==> config.mk <==
export PLATFORM = ihp-sg13g2
export DESIGN_NAME = reg_bus_arbiter
export DESIGN_NICKNAME = d
export VERILOG_FILES = /design/src/rtl/reg_bus_pkg.sv /design/src/rtl/reg_pend_slot.sv /design/src/rtl/reg_bus_arbiter.sv
export SDC_FILE = /design/constraint.sdc
export NUM_CORES = 1
export LEC_CHECK = 0
export BUFFER_PORTS_ARGS = -buffer_cell sg13g2_buf_2
export CAP_MARGIN = 10
export CORE_MARGIN = 17
export CORE_UTILIZATION = 55
export CTS_BUF_LIST = sg13g2_buf_16
export CTS_CLUSTER_SIZE = 8
export DETAILED_ROUTE_END_ITERATION = 12
export PLACE_DENSITY_LB_ADDON = 0.05
export SETUP_SLACK_MARGIN = 0.05
export SLEW_MARGIN = 20
export SYNTH_ARGS = -nofsm -noshare
export SYNTH_HDL_FRONTEND = slang
export SYNTH_SLANG_ARGS = --single-unit
==> constraint.sdc <==
create_clock -name i_clk -period 3.1 [get_ports i_clk]
set_input_delay 0.62 -clock i_clk [delete_from_list [all_inputs] [get_ports i_clk]]
set_output_delay 0.62 -clock i_clk [all_outputs]
set_load 0.05 [all_outputs]
==> src/rtl/reg_bus_pkg.sv <==
// Shared types and widths for the register-bus arbiter.
package reg_bus_pkg;

    localparam int unsigned AW = 6;
    localparam int unsigned DW = 8;

    typedef enum logic [1:0] {
        StIdle = 2'd0,
        StSAcc = 2'd1,
        StHAcc = 2'd2,
        StHAck = 2'd3
    } arb_state_t;

    typedef enum logic {
        OpRd = 1'b0,
        OpWr = 1'b1
    } op_t;

    typedef struct packed {
        logic          valid;
        op_t           op;
        logic [AW-1:0] addr;
        logic [DW-1:0] wdata;
    } pend_t;

endpackage

==> src/rtl/reg_pend_slot.sv <==
// One-entry holding slot for decoder strobes that cannot be issued right away.
module reg_pend_slot
    import reg_bus_pkg::*;
(
    input  logic          i_clk,
    input  logic          i_rst,
    input  logic          i_s_read,
    input  logic          i_s_write,
    input  logic [AW-1:0] i_s_addr,
    input  logic [DW-1:0] i_s_wdata,
    input  logic          i_drain,   // slot content is issued on the bus this cycle
    input  logic          i_bypass,  // new strobe is issued directly, do not capture it
    output logic          o_valid,
    output logic          o_we,
    output logic [AW-1:0] o_addr,
    output logic [DW-1:0] o_wdata,
    output logic          o_ovf
);

    pend_t r_pend;
    logic  r_ovf;
    logic  w_load;

    assign w_load = (i_s_read | i_s_write) & ~i_bypass;

    // Capture/overwrite on a strobe, clear on drain; overflow is sticky until reset.
    always_ff @(posedge i_clk or posedge i_rst) begin
        if (i_rst) begin
            r_pend <= '0;
            r_ovf  <= 1'b0;
        end else begin
            if (w_load) begin
                r_pend.valid <= 1'b1;
                r_pend.op    <= i_s_write ? OpWr : OpRd;
                r_pend.addr  <= i_s_addr;
                r_pend.wdata <= i_s_wdata;
            end else if (i_drain) begin
                r_pend.valid <= 1'b0;
            end
            if (w_load && r_pend.valid && !i_drain) begin
                r_ovf <= 1'b1;
            end
        end
    end

    assign o_valid = r_pend.valid;
    assign o_we    = (r_pend.op == OpWr);
    assign o_addr  = r_pend.addr;
    assign o_wdata = r_pend.wdata;
    assign o_ovf   = r_ovf;

endmodule

==> src/rtl/reg_bus_arbiter.sv <==
// Arbitrates the register-file bus between the SPI decoder (S, priority) and a
// handshaked hardware master (H). All outputs are registered.
module reg_bus_arbiter
    import reg_bus_pkg::*;
(
    input  logic          i_clk,
    input  logic          i_rst,
    input  logic          i_s_read,
    input  logic          i_s_write,
    input  logic [AW-1:0] i_s_addr,
    input  logic [DW-1:0] i_s_wdata,
    output logic [DW-1:0] o_s_rdata,
    output logic          o_s_ovf,
    input  logic          i_h_req,
    input  logic          i_h_we,
    input  logic [AW-1:0] i_h_addr,
    input  logic [DW-1:0] i_h_wdata,
    output logic          o_h_ack,
    output logic [DW-1:0] o_h_rdata,
    output logic          o_reg_read,
    output logic          o_reg_write,
    output logic [AW-1:0] o_reg_addr,
    output logic [DW-1:0] o_reg_wdata,
    input  logic [DW-1:0] i_reg_rdata
);

    arb_state_t    r_state;
    arb_state_t    w_state_next;

    logic          r_reg_read;
    logic          r_reg_write;
    logic [AW-1:0] r_reg_addr;
    logic [DW-1:0] r_reg_wdata;
    logic          r_h_ack;
    logic [DW-1:0] r_h_rdata;
    logic [DW-1:0] r_s_rdata;

    logic          w_reg_read_d;
    logic          w_reg_write_d;
    logic [AW-1:0] w_reg_addr_d;
    logic [DW-1:0] w_reg_wdata_d;
    logic          w_h_ack_d;
    logic [DW-1:0] w_h_rdata_d;
    logic [DW-1:0] w_s_rdata_d;

    logic          w_s_strobe;
    logic          w_idle;
    logic          w_drain;
    logic          w_bypass;
    logic          w_pend_valid;
    logic          w_pend_we;
    logic [AW-1:0] w_pend_addr;
    logic [DW-1:0] w_pend_wdata;

    assign w_s_strobe = i_s_read | i_s_write;
    assign w_idle     = (r_state == StIdle);
    // In IDLE a held entry goes out first; a fresh strobe only bypasses an empty slot.
    assign w_drain    = w_idle & w_pend_valid;
    assign w_bypass   = w_idle & ~w_pend_valid;

    reg_pend_slot u_slot (
        .i_clk     (i_clk),
        .i_rst     (i_rst),
        .i_s_read  (i_s_read),
        .i_s_write (i_s_write),
        .i_s_addr  (i_s_addr),
        .i_s_wdata (i_s_wdata),
        .i_drain   (w_drain),
        .i_bypass  (w_bypass),
        .o_valid   (w_pend_valid),
        .o_we      (w_pend_we),
        .o_addr    (w_pend_addr),
        .o_wdata   (w_pend_wdata),
        .o_ovf     (o_s_ovf)
    );

    // State register.
    always_ff @(posedge i_clk or posedge i_rst) begin
        if (i_rst) begin
            r_state <= StIdle;
        end else begin
            r_state <= w_state_next;
        end
    end

    // Next-state: S work beats H, every access is a fixed-length sequence.
    always_comb begin
        w_state_next = r_state;
        case (r_state)
            StIdle: begin
                if (w_pend_valid || w_s_strobe) begin
                    w_state_next = StSAcc;
                end else if (i_h_req) begin
                    w_state_next = StHAcc;
                end
            end
            StSAcc:  w_state_next = StIdle;
            StHAcc:  w_state_next = StHAck;
            StHAck:  w_state_next = StIdle;
            default: w_state_next = StIdle;
        endcase
    end

    // Output next values: bus strobes last one cycle, address/data hold otherwise.
    always_comb begin
        w_reg_read_d  = 1'b0;
        w_reg_write_d = 1'b0;
        w_reg_addr_d  = r_reg_addr;
        w_reg_wdata_d = r_reg_wdata;
        w_h_ack_d     = 1'b0;
        w_h_rdata_d   = r_h_rdata;
        w_s_rdata_d   = r_s_rdata;
        case (r_state)
            StIdle: begin
                // Read-ahead: refresh the snapshot only when the bus points at s_addr.
                if (r_reg_addr == i_s_addr) begin
                    w_s_rdata_d = i_reg_rdata;
                end
                if (w_pend_valid) begin
                    w_reg_write_d = w_pend_we;
                    w_reg_read_d  = ~w_pend_we;
                    w_reg_addr_d  = w_pend_addr;
                    w_reg_wdata_d = w_pend_wdata;
                end else if (w_s_strobe) begin
                    w_reg_write_d = i_s_write;
                    w_reg_read_d  = i_s_read & ~i_s_write;
                    w_reg_addr_d  = i_s_addr;
                    w_reg_wdata_d = i_s_wdata;
                end else if (i_h_req) begin
                    w_reg_write_d = i_h_we;
                    w_reg_read_d  = ~i_h_we;
                    w_reg_addr_d  = i_h_addr;
                    w_reg_wdata_d = i_h_wdata;
                end else begin
                    w_reg_addr_d = i_s_addr;
                end
            end
            StHAcc: begin
                // reg_rdata is valid for the H address during the strobe cycle.
                w_h_ack_d = 1'b1;
                if (r_reg_read) begin
                    w_h_rdata_d = i_reg_rdata;
                end
            end
            default: ;
        endcase
    end

    // Output registers.
    always_ff @(posedge i_clk or posedge i_rst) begin
        if (i_rst) begin
            r_reg_read  <= 1'b0;
            r_reg_write <= 1'b0;
            r_reg_addr  <= '0;
            r_reg_wdata <= '0;
            r_h_ack     <= 1'b0;
            r_h_rdata   <= '0;
            r_s_rdata   <= '0;
        end else begin
            r_reg_read  <= w_reg_read_d;
            r_reg_write <= w_reg_write_d;
            r_reg_addr  <= w_reg_addr_d;
            r_reg_wdata <= w_reg_wdata_d;
            r_h_ack     <= w_h_ack_d;
            r_h_rdata   <= w_h_rdata_d;
            r_s_rdata   <= w_s_rdata_d;
        end
    end

    assign o_reg_read  = r_reg_read;
    assign o_reg_write = r_reg_write;
    assign o_reg_addr  = r_reg_addr;
    assign o_reg_wdata = r_reg_wdata;
    assign o_h_ack     = r_h_ack;
    assign o_h_rdata   = r_h_rdata;
    assign o_s_rdata   = r_s_rdata;

endmodule

Word-level counts from Yosys, hierarchy flattened

Cells that the tools add are included.

Bits in registers: 52
Output and inout port bits: 34

Equal/unequal tests: 5
Reduce and logical (&&, ||, !) cells: 11
Multiplexer cells: 21
Bitwise logic cells: 10

Operators with widths:

| kind                                           | number |
|---|---|
| 2-to-1 mux 8 bit                               | 3 |
| 2-to-1 mux 6 bit                               | 3 |
| 2-to-1 mux 1 bit                               | 12 |
| == test 6 bit                                  | 1 |
| one-hot mux 2 bit (3 select lines)             | 1 |
| AND reduction 2 bit                            | 3 |
| inverter 1 bit                                 | 5 |
| bitwise AND 1 bit                              | 4 |
| == test 2 bit (second input constant)          | 2 |
| 2-to-1 mux 2 bit                               | 2 |
| != test 3 x 2 -> 1 bit (second input constant) | 1 |
| nonzero test 3 bit                             | 1 |
| == test 2 x 1 -> 1 bit (second input constant) | 1 |
| logical AND 1 bit                              | 2 |
| logical NOT 2 bit                              | 1 |
| nonzero test 2 bit                             | 1 |
| OR reduction 2 bit                             | 1 |
| logical NOT 1 bit                              | 1 |
| logical OR 1 bit                               | 1 |
| OR 1 bit                                       | 1 |

Longest topological paths before layout

Gate-level depths: netlist of run 1.

Word-level depth: 6
Mapped depth: 6
Gate-level depth less buffers: 4

Cells and area by module

A second synthesis of run 1 with hierarchy kept.

Cell total of the unflattened synthesis: 204
Area total of the unflattened synthesis: 4,341.9 um^2

By module, submodules not included:

| module          | times used | area each (um^2) | cells an instance | sequential area each (um^2) |
|---|---|---|---|---|
| reg_bus_arbiter | 1          | 3,095.4          | 161               | 1,714.6 |
| reg_pend_slot   | 1          | 1,246.5          | 43                | 832.8 |

Worst setup path after synthesis of run 1

OpenSTA, ideal clock, no wires.

Kind: input-to-reg
Start point: in i_s_addr[4]
End point: reg r_s_rdata[0] (netlist: o_s_rdata[0])
Slack: 1,586 ps
Path buffers: 0
Stages on the path: 4
Arrival time: 1,390 ps
Required time: 2,977 ps
Setup time: 123 ps
Cell sequence: xnor2_1 -> nand4_1 -> nor4_2 -> mux2_1

Cells in the longest elaborated chain, start to end: 2

RTL lines:

| what                          | line                   | RTL |
|---|---|---|
| start, declared               | reg_bus_arbiter.sv:10  | `input logic [AW-1:0] i_s_addr,` |
| == test 6 bit                 | reg_bus_arbiter.sv:116 | `if (r_reg_addr == i_s_addr) begin` |
| AND reduction 2 bit (no line) | -                      |  |
| end signal, assigned          | reg_bus_arbiter.sv:166 | `r_s_rdata <= w_s_rdata_d;` |
| end, declared                 | reg_bus_arbiter.sv:36  | `logic [DW-1:0] r_s_rdata;` |

No other way between the ends.
A chain may end at the register's enable or synchronous reset.

Final worst setup path of run 1

Start point: in i_s_write
End point: reg u_slot.r_pend (netlist bit u_slot.o_wdata[6])

Cells in the longest elaborated chain, start to end: 2

RTL lines:

| what              | line                 | RTL |
|---|---|---|
| start, declared   | reg_bus_arbiter.sv:9 | `input logic i_s_write,` |
| OR 1 bit          | reg_pend_slot.sv:24  | `assign w_load = (i_s_read \| i_s_write) & ~i_bypass;` |
| bitwise AND 1 bit | reg_pend_slot.sv:24  |  |
| end, declared     | reg_pend_slot.sv:20  | `pend_t r_pend;` |

No other way between the ends.

==> results of run 1 <==
[flip-flops by register name, summed over array words and instances, names as in the netlist]
signal and cells:
u_slot.o_wdata 8, u_slot.o_ovf 1, o_h_ack 1, o_s_rdata 8, o_reg_addr 6, u_slot.o_we 1, o_reg_wdata 8, o_reg_read 1
o_h_rdata 8, u_slot.o_valid 1, o_reg_write 1, r_state 2, u_slot.o_addr 6
[where the power goes]
part,internal [mW],switching [mW]
Combinational,0.246,0.464
Clock,0.426,0.195
Sequential,1.17,0.0744
Total,1.85,0.734
[area by class of cell]
type | count | share of cell area [%]
Sequential cell | 52 | 46.75
Clock inverter | 4 | 0.3996
Timing Repair Buffer | 94 | 15.02
Clock buffer | 9 | 7.493
Inverter | 3 | 0.2997
Multi-Input combinational cell | 137 | 30.04
[how the worst min path moves through the flow]
stage                   start             end  slack [ps]  depth (start not counted)
6_report          u_slot.o_we     u_slot.o_we         280                          2
2_1_floorplan     u_slot.o_we     u_slot.o_we         260                          2
5_1_grt           u_slot.o_we     u_slot.o_we         300                          2
4_1_cts           u_slot.o_we     u_slot.o_we         280                          2
3_3_place_gp   o_reg_wdata[7]  o_reg_wdata[7]         270                          2
3_5_place_dp   o_reg_wdata[5]  o_reg_wdata[5]         280                          2
[cell families after synthesis]
family,synth area share [%]
DFF,59.62
muxes,16.14
AOI/OAI and AO/OA,10.11
and+or+nand+nor,10.02
xor gates and xnor gates,2.038
buffers and inverters,2.081
[stage by stage]
stage / area, um2 / instances / total power, mW / hold slack, ps
after floorplan: 4273 / 201 / 1.750 / 258.4
after global placement: 5019 / 286 / 1.960 / 270.3
after detailed placement: 5019 / 286 / 1.969 / 277.1
after CTS: 5449 / 299 / 2.594 / 280.2
after global routing: 5449 / 299 / 2.672 / 296.0
final: 5449 / 299 / 2.580 / 281.3
[worst min-delay path, delay by kind of cell, from the launching register on]
family / cells / cell delay (ps)
flip-flops: 1 / 170
AND/OR/NAND/NOR: 2 / 80
[layout by cell type (no fill, tap or decap), types with 4 or more instances in the layout]
cell type and instances:
a21oi_1 4, a221oi_1 6, buf_1 19, buf_16 9
buf_2 75, dfrbpq_1 52, inv_1 7, mux2_1 38
nand2_1 20, nand2b_1 10, nor2_1 4, nor2b_1 8
o21ai_1 31
[metal layers]
metal / part of all wire [%] / track usage, %
Metal2: 55 / 19.81
Metal3: 43 / 11.68
Metal4: 2.5 / 0.03200
Metal5: 0.012 / 0
==> results.md, run 1 <==
- Die Width: 122.1 um
- Metal2 wire length: 4483 um
- Setup CP Type: input port to flip-flop
- Dpl ws: 1265 ps
- Final nets: 339
- WL per Instance: 27.47 um
- Gate Count Post-Synth: 201
- Antenna violations before repair: 0
- Final worst slack: 1436 ps
- H-tree lvl count: 3
- Hold Vio Cnt, Final: 0
- Final period util: 53.69%
- Pwr dens: 473.5 nW/um2
- Critical path arrival: 1710 ps
- Synth top area share: 59.62%
- Most frequent cell after synthesis: dfrbpq_1
- IO Pins: 76
- Area of the multi-input gates: 1637 um2
- Critical path launch point: i_s_write
- Metal4 wire length: 204 um
- Total CTS buffers: 9
- Synthesis-stage register bit count: 52
- Outcome: complete, no violations
- CTS max path bufs: 2
- Post-synthesis sequential area ratio: 59.62%
- CP Depth: 6
- ANT nets after route: 0
- Metal3 WL: 3525 um
- Crit path required time: 3140 ps
- Setup TNS: 0 ps
- Share of cells above drive strength 1: 29.10%
- Vias per cell: 5.933
- RR Startpoint: r_state[0]
- Crit-path leading delay family: buffers and inverters
- RSZ-0062 raised after global routing: false
- Setup crit start kind: input port
- Main synth FF type: dfrbpq_1
- Slowest CP cell: nor2_1
- HPWL after DPL: 6454 um
- First-pass GRT wire length: 12280 um
- Synth unique cells: 22
- Ant diodes: 0
- Layout fillers: 305
- Synth Cell Area: 4273 um2
- Tmin final: 1664 ps
- Finished Core Util: 74.59%
- Clk root buf: buf_16
- Vias in the first global route: 1884
- Worst reg2reg endpoint: o_s_rdata[1]
- Pins over their fanout limit: 0
- Area grow syn2layout: 27.52%
- CP bufs+invs: 3
- Worst-margin pin slew: 513.8 ps
- Die area: 14920 um2
- GRT Residual Overflow: 0
- Setup bufs post-CTS: 0
- Synth top area cells: dfrbpq_1 (60%), mux2_1 (16%), o21ai_1 (6.6%)
- Rows: 22
- CP endpoint kind: flip-flop
- DRC: 0
- Via count: 1774
- Final GP Congestion: 0.5031
- Post-CTS Hold Buffers: 0
- Worst slew margin: 79.51%
- Max-capacitance violation count: 0
- Critical-path cell list: buf_2, nor2_1, a21oi_2, buf_1, buf_1, mux2_1
- R2r worst-path depth: 5
- Max-slew violation count: 0
- Setup Viol. Count Final: 0
- Post-cts gate resize count: 0
- Mean Syn Cell Area: 21.26 um2
- PortBufs: 75
- Die height: 122.1 um
- Initial DRC Count: 60
- Syn_nets: 243
- Peak supply drop: 0.002622 V
- Synth cell count leaders: dfrbpq_1 (52), mux2_1 (38), o21ai_1 (31)
- Routed wire length: 8215 um
- Overall routing resource usage: 7.643%
- Worst-Skew Late Latency: 160 ps
- Ys Warns: 1
- Well Taps: 0
- CTS tree: done
- Clk_skew: 2.499 ps
- Reg area: 2547 um2
- Drt first pass iters: 4
- Cell mode on critical path: buf_1
- HP Class: flip-flop to flip-flop
- Reg-to-reg setup timing slack: 1530 ps
- Leak: 161.5 nW
- Max Clk Rate: 0.6008 GHz
- Core Region: 7305 um2
- Initial Util: 58.49%
- Clock transition at the registers of the reported paths: 20 ps
- CP max stage delay: 300 ps
- Post-synth top area cell: dfrbpq_1
- Sink Count: 52
- Critical Path Fanout Max: 7
- Largest net degree at the start of global routing: 9
- Crit path to: u_slot.o_wdata[6]
Power figures use the tool's default switching activity.
==> run 2, diff against run 1 <==
Settings changed: CORE_UTILIZATION 55 to 47.
Clock period 3.1 ns to 1.4 ns, I/O delays scaled along.
==> run 2 against run 1 <==
  * Utilization is 10 points lower
  * Final cell count is 3.7% higher
  * Routed wire length is 2.3% higher
  * Flip-flop and latch count stayed put
  * Total power is 120% higher
  * Combinational power is 130% higher
  * Global-route usage is 0.48 points lower
  * Setup slack worse by 1300 ps
  * Via count is 1.5% higher
  * Clock power is 120% higher
  * Critical path type is now flip-flop to flip-flop
==> results.md, run 2 (same netlist as run 1, synthesis figures left out) <==
- Setup Viol. Count Final: 0 (unchanged)
- CP max stage delay: 210 ps (was 300 ps)
- Share of cells above drive strength 1: 30.00% (was 29.10%)
- Setup crit start kind: flip-flop (was input port)
- Core Region: 8622 um2 (was 7305 um2)
- Finished Layout Cells: 310 (was 299)
- Worst-margin pin slew: 333.1 ps (was 513.8 ps)
- Final period util: 87.54%
- Hold slack: 280.4 ps (was 281.3 ps)
- Vias per cell: 5.806 (was 5.933)
- Largest net degree at the start of global routing: 9 (unchanged)
- Die height: 129.4 um (was 122.1 um)
- Worst-Skew Late Latency: 160 ps (about the same)
- DRC: 0 (unchanged)
- Pins over their fanout limit: 0 (unchanged)
- Rows: 24 (was 22)
- Crit-path leading delay family: simple AND/OR/NAND/NOR gates (was buffers and inverters)
- Placed Instances: 297 (was 286)
- Most common cell after layout, fill and taps aside: buf_2 (unchanged)
- PortBufs: 75 (unchanged)
- Via count: 1800 (was 1774)
- Die area: 16730 um2 (was 14920 um2)
- GRT Residual Overflow: 0 (unchanged)
- Finished Core Util: 64.42% (was 74.59%)
- Max-capacitance violation count: 0 (unchanged)
- Leak: 231.2 nW (was 161.5 nW)
- Initial DRC Count: 98 (was 60)
- Post-cts gate resize count: 0 (unchanged)
- Final nets: 350 (was 339)
- Pwr dens: 1034 nW/um2 (was 473.5 nW/um2)
- Max-slew violation count: 0 (unchanged)
- CP bufs+invs: 1 (was 3)
- WL per Instance: 27.10 um (was 27.47 um)
- HP Class: flip-flop to flip-flop (unchanged)
- RSZ-0062 raised after global routing: false (unchanged)
- CTS tree: done (unchanged)
- HPWL after DPL: 6522 um (was 6454 um)
- Vias in the first global route: 2045 (was 1884)
- Ant diodes: 0 (unchanged)
- Commonest cells after routing, fill and taps aside: buf_2 (79), dfrbpq_1 (52), mux2_1 (38), o21ai_1 (31), buf_1 (25) (was buf_2 (75), dfrbpq_1 (52), mux2_1 (38), o21ai_1 (31), nand2_1 (20))
- Critical-path cell list: nor2_2, nand4_1, nor4_2, buf_2, mux2_1 (was buf_2, nor2_1, a21oi_2, buf_1, buf_1, mux2_1)
- Max Clk Rate: 0.8159 GHz
- Sink Count: 52 (unchanged)
- IO Pins: 76 (unchanged)
- Layout fillers: 441 (was 305)
- Crit path required time: 1440 ps (was 3140 ps)
- First-pass GRT wire length: 13010 um (was 12280 um)
- CP endpoint kind: flip-flop (unchanged)
- Slowest CP cell: dfrbpq_1 (was nor2_1)
- Tmin final: 1226 ps
- Worst slew margin: 86.72% (was 79.51%)
- Critical path arrival: 1270 ps (was 1710 ps)
- Critical Path Fanout Max: 8 (was 7)
- Setup TNS: 0 ps (unchanged)
- Hold Vio Cnt, Final: 0 (unchanged)
- CTS max path bufs: 2 (unchanged)
- Setup CP Type: flip-flop to flip-flop (was input port to flip-flop)
- Well Taps: 0 (unchanged)
- Clk root buf: buf_16 (unchanged)
- Antenna violations before repair: 0 (unchanged)
- Routed wire length: 8400 um (was 8215 um)
- ANT nets after route: 0 (unchanged)
- Clock transition at the registers of the reported paths: 20 ps (about the same)
- Setup bufs post-CTS: 0 (unchanged)
- Final GP Congestion: 0.5319 (was 0.5031)
- Outcome: complete, no violations (unchanged)
- Peak supply drop: 0.01669 V (was 0.002622 V)
- Post-CTS Hold Buffers: 0 (unchanged)
- Clk_skew: 2.966 ps (was 2.499 ps)
- Total CTS buffers: 9 (unchanged)
- Drt first pass iters: 4 (unchanged)
- H-tree lvl count: 3 (unchanged)
- Initial Util: 49.56% (was 58.49%)
- Die Width: 129.4 um (was 122.1 um)
- Area grow syn2layout: 29.98% (was 27.52%)
- Overall routing resource usage: 7.165% (was 7.643%)
==> run 2: cell types whose count changed in the layout (fill, tap and decap cells not counted) <==
cell,before,now
buf_1,19,25
buf_2,75,79
buf_8,0,1
inv_1,7,6
inv_2,0,1
==> run 2: layout make-up <==
| cell class | count | area [um2] | share of cell area [%] |
|---|---|---|---|
| clock inverters | 4 | 21.77 | 0.3920 |
| repair buffers | 105 | 921.7 | 16.60 |
| multi-input cells | 137 | 1637 | 29.47 |
| clock buffers | 9 | 408.2 | 7.351 |
| flip-flops and latches | 52 | 2547 | 45.87 |
| inverters | 3 | 18.14 | 0.3267 |
==> run 2: report_power, final <==
| part | switching (mW) | total (mW) | internal (mW) |
|---|---|---|---|
| Combinational | 1.03 | 1.60 | 0.567 |
| Sequential | 0.168 | 2.77 | 2.60 |
| Clock | 0.433 | 1.38 | 0.942 |
==> run 2: worst register-to-register path, delay by kind of cell, from the launching register on <==
family                 cells  stage delay (ps)
and+or+nand+nor            3              520
buffers and inverters      1              180
muxes                      1              190
DFF                        1              210
==> run 2: worst paths after layout <==
path                                  end            from  depth (start not counted)  slack, ps
setup / recovery             o_s_rdata[3]      r_state[0]                          5        170
hold / removal             o_reg_wdata[4]  o_reg_wdata[4]                          2        280
setup reg to reg             o_s_rdata[3]      r_state[0]                          5        170
hold reg to reg            o_reg_wdata[4]  o_reg_wdata[4]                          2        280
max in group asynchronous   o_reg_addr[4]           i_rst                          4        630
min in group asynchronous      r_state[1]           i_rst                          3        470
==> run 2: per-stage QoR <==
step                      worst slack [ps]  cell area [um2]  total power [mW]
after CTS                            160.5             5554             5.783
after detailed placement             135.9             5124             4.392
final                                174.4             5554             5.740
after global routing                 62.29             5554             5.974
after floorplan                      117.0             4275             3.873
after global placement               134.2             5124             4.367
==> run 2: routing by layer <==
layer	wire [um]	GRT usage, %	vias to the layer above
Metal1	-	-	966
Metal2	4188	15.87	824
Metal3	4183	13.05	10
Metal4	28	0	0
Metal5	0	0	-
==> run 3, diff against run 2 <==
Settings changed: ABC_AREA set to 1.
==> run 3 against run 2 <==
  * Routed wire length grew 2.0%
  * Highest routed layer unchanged
  * Synthesized cell count up 38%
  * Total power fell by 0.45%
  * Die area is 4.2% higher
  * Critical path type unchanged
  * Via count increased by 11%
==> results.md, run 3 <==
- Initial Util: 49.06% (was 49.56%)
- Drt first pass iters: 4 (unchanged)
- Max-capacitance violation count: 0 (unchanged)
- Sink Count: 52 (unchanged)
- WL per Instance: 22.49 um (was 27.10 um)
- Via count: 2002 (was 1800)
- Initial DRC Count: 93 (was 98)
- Critical path launch point: r_state[0] (unchanged)
- GRT Residual Overflow: 0 (unchanged)
- Max-slew violation count: 0 (unchanged)
- Total power: 5.714 mW (was 5.740 mW)
- Most common cell after layout, fill and taps aside: nand2_1 (was buf_2)
- Well Taps: 0 (unchanged)
- Die area: 17440 um2 (was 16730 um2)
- Crit path required time: 1440 ps (about the same)
- Vias in the first global route: 2226 (was 2045)
- Metal2 wire length: 4616 um (was 4188 um)
- Tmin final: 1072 ps (was 1226 ps)
- Placed cell area: 5253 um2 (was 5124 um2)
- ANT nets after route: 0 (unchanged)
- Post-CTS Hold Buffers: 0 (unchanged)
- Post-synth top area cell: dfrbpq_1 (unchanged)
- Synth Cell Area: 4518 um2 (was 4273 um2)
- DRC: 0 (unchanged)
- Metal3 WL: 3898 um (was 4183 um)
- Layout fillers: 488 (was 441)
- Critical path arrival: 1110 ps (was 1270 ps)
- Worst-Skew Late Latency: 160 ps (about the same)
- Overall routing resource usage: 6.973% (was 7.165%)
- Main synth FF type: dfrbpq_1 (unchanged)
- Setup crit start kind: flip-flop (unchanged)
- CP endpoint kind: flip-flop (unchanged)
- H-tree lvl count: 3 (unchanged)
- Setup bufs post-CTS: 0 (unchanged)
- Antenna violations before repair: 0 (unchanged)
- RR Startpoint: r_state[0] (unchanged)
- Setup CP Type: flip-flop to flip-flop (unchanged)
- Critical-path cell list: inv_2, nand2_2, buf_1, nor2_1, nand2_1, nand3_1 (was nor2_2, nand4_1, nor4_2, buf_2, mux2_1)
- Synth top area share: 56.39% (was 59.62%)
- Synth top area cells: dfrbpq_1 (56%), nand2_1 (15%), nand3_1 (4.8%) (was dfrbpq_1 (60%), mux2_1 (16%), o21ai_1 (6.6%))
- Fin area: 5683 um2 (was 5554 um2)
- Setup Viol. Count Final: 0 (unchanged)
- RSZ-0062 raised after global routing: false (unchanged)
- Worst slew margin: 89.73% (was 86.72%)
- Pwr dens: 1006 nW/um2 (was 1034 nW/um2)
- Slowest CP cell: nor2_1 (was dfrbpq_1)
- Post-synthesis sequential area ratio: 56.39% (was 59.62%)
- Synthesis-stage register bit count: 52 (unchanged)
- Clk_skew: 3.006 ps (was 2.966 ps)
- Final GP Congestion: 0.5051 (was 0.5319)
- Rows: 25 (was 24)
- Synth unique cells: 23 (was 22)
- CP max stage delay: 230 ps (was 210 ps)
- Hold Vio Cnt, Final: 0 (unchanged)
- HPWL after DPL: 6852 um (was 6522 um)
- Crit-path leading delay family: simple AND/OR/NAND/NOR gates (unchanged)
- Outcome: complete, no violations (unchanged)
- Final period util: 76.57% (was 87.54%)
- Critical Path Fanout Max: 8 (unchanged)
- Total CTS buffers: 9 (unchanged)
- Setup TNS: 0 ps (unchanged)
- CP bufs+invs: 2 (was 1)
- First-pass GRT wire length: 13570 um (was 13010 um)
- Die height: 132.0 um (was 129.4 um)
- Core Region: 9208 um2 (was 8622 um2)
- Leak: 257.2 nW (was 231.2 nW)
- PortBufs: 75 (unchanged)
- Clk root buf: buf_16 (unchanged)
- Syn_nets: 320 (was 243)
- Peak supply drop: 0.02540 V (was 0.01669 V)
- Die Width: 132.0 um (was 129.4 um)
- Routed wire length: 8568 um (was 8400 um)
- Synth cell count leaders: nand2_1 (92), dfrbpq_1 (52), nand3_1 (24) (was dfrbpq_1 (52), mux2_1 (38), o21ai_1 (31))
- Largest net degree at the start of global routing: 9 (unchanged)
- Area grow syn2layout: 25.78% (was 29.98%)
- IO Pins: 76 (unchanged)
- CTS tree: done (unchanged)
- Clock transition at the registers of the reported paths: 20 ps (about the same)
- Share of cells above drive strength 1: 27.03% (was 30.00%)
- Worst-margin pin slew: 257.5 ps (was 333.1 ps)
- Metal4 wire length: 52 um (was 28 um)
- Most frequent cell after synthesis: nand2_1 (was dfrbpq_1)
- Final nets: 421 (was 350)
- Post-cts gate resize count: 0 (unchanged)
- CTS max path bufs: 2 (unchanged)
- Commonest cells after routing, fill and taps aside: nand2_1 (92), buf_2 (77), dfrbpq_1 (52), inv_1 (24), nand3_1 (24) (was buf_2 (79), dfrbpq_1 (52), mux2_1 (38), o21ai_1 (31), buf_1 (25))
- Worst hold start: o_s_rdata[3] (was o_reg_wdata[4])
- Max Clk Rate: 0.9328 GHz (was 0.8159 GHz)
- Ys Warns: 1 (unchanged)
- Gate Count Post-Synth: 278 (was 201)
- Vias per cell: 5.255 (was 5.806)
- HP Class: flip-flop to flip-flop (unchanged)
- Mean Syn Cell Area: 16.25 um2 (was 21.26 um2)
- Pins over their fanout limit: 0 (unchanged)
- Ant diodes: 0 (unchanged)
run 3: per-stage QoR:
stage	util (%)	cells	hold WS, ps	worst slack (ps)
after floorplan	-	278	267.0	397.0
after global placement	57.04	368	275.5	308.2
after detailed placement	57.04	368	277.2	296.6
after CTS	61.71	381	284.5	314.0
after global routing	61.71	381	297.6	199.1
final	61.71	381	279.8	328.0
run 3: worst paths after layout:
| kind | end | slack (ps) | cells after the start |
|---|---|---|---|
| hold reg to reg | o_s_rdata[3] | 280 | 2 |
| setup / recovery | o_reg_addr[5] | 330 | 6 |
| hold / removal | o_s_rdata[3] | 280 | 2 |
| min in group asynchronous | o_reg_read | 370 | 2 |
| max in group asynchronous | o_h_rdata[5] | 650 | 4 |
| setup reg to reg | o_reg_addr[5] | 330 | 6 |
run 3: area by class of cell:
type                    count  area, um2  share of cell area [%]
multi-input cells         193       1702                   29.95
repair buffers             97      843.7                   14.85
inverters                  26      159.7                   2.810
clock buffers               9      408.2                   7.184
clock inverters             4      21.77                  0.3831
flip-flops and latches     52       2547                   44.83
run 3: kinds of logic (layout without fill, tap and decap cells):
| kind of cell | count (synthesis) | count (layout) | synth area share (%) |
|---|---|---|---|
| and+or+nand+nor | 147 | 147 | 25.82 |
| DFF | 52 | 52 | 56.39 |
| AOI/OAI and AO/OA | 33 | 33 | 6.867 |
| buffers and inverters | 33 | 136 | 5.944 |
| muxes | 10 | 10 | 4.016 |
| xor gates and xnor gates | 3 | 3 | 0.9639 |
run 3: tightest hold or removal path: stages, from the launching register on:
cell,delay [ps]
dfrbpq_1,170
nand2_1,40
nand2_1,40
run 3: per-layer routing:
layer / global-route usage, % / part of all wire [%]
Metal3: 11.48 / 45
Metal2: 17.07 / 54
Metal5: 0 / 0
Metal4: 0 / 0.61
run 3: power by group:
part           total [mW]  switching, mW  internal [mW]
logic                1.57           1.08          0.491
registers            2.77          0.166           2.61
clock network        1.36          0.422          0.942
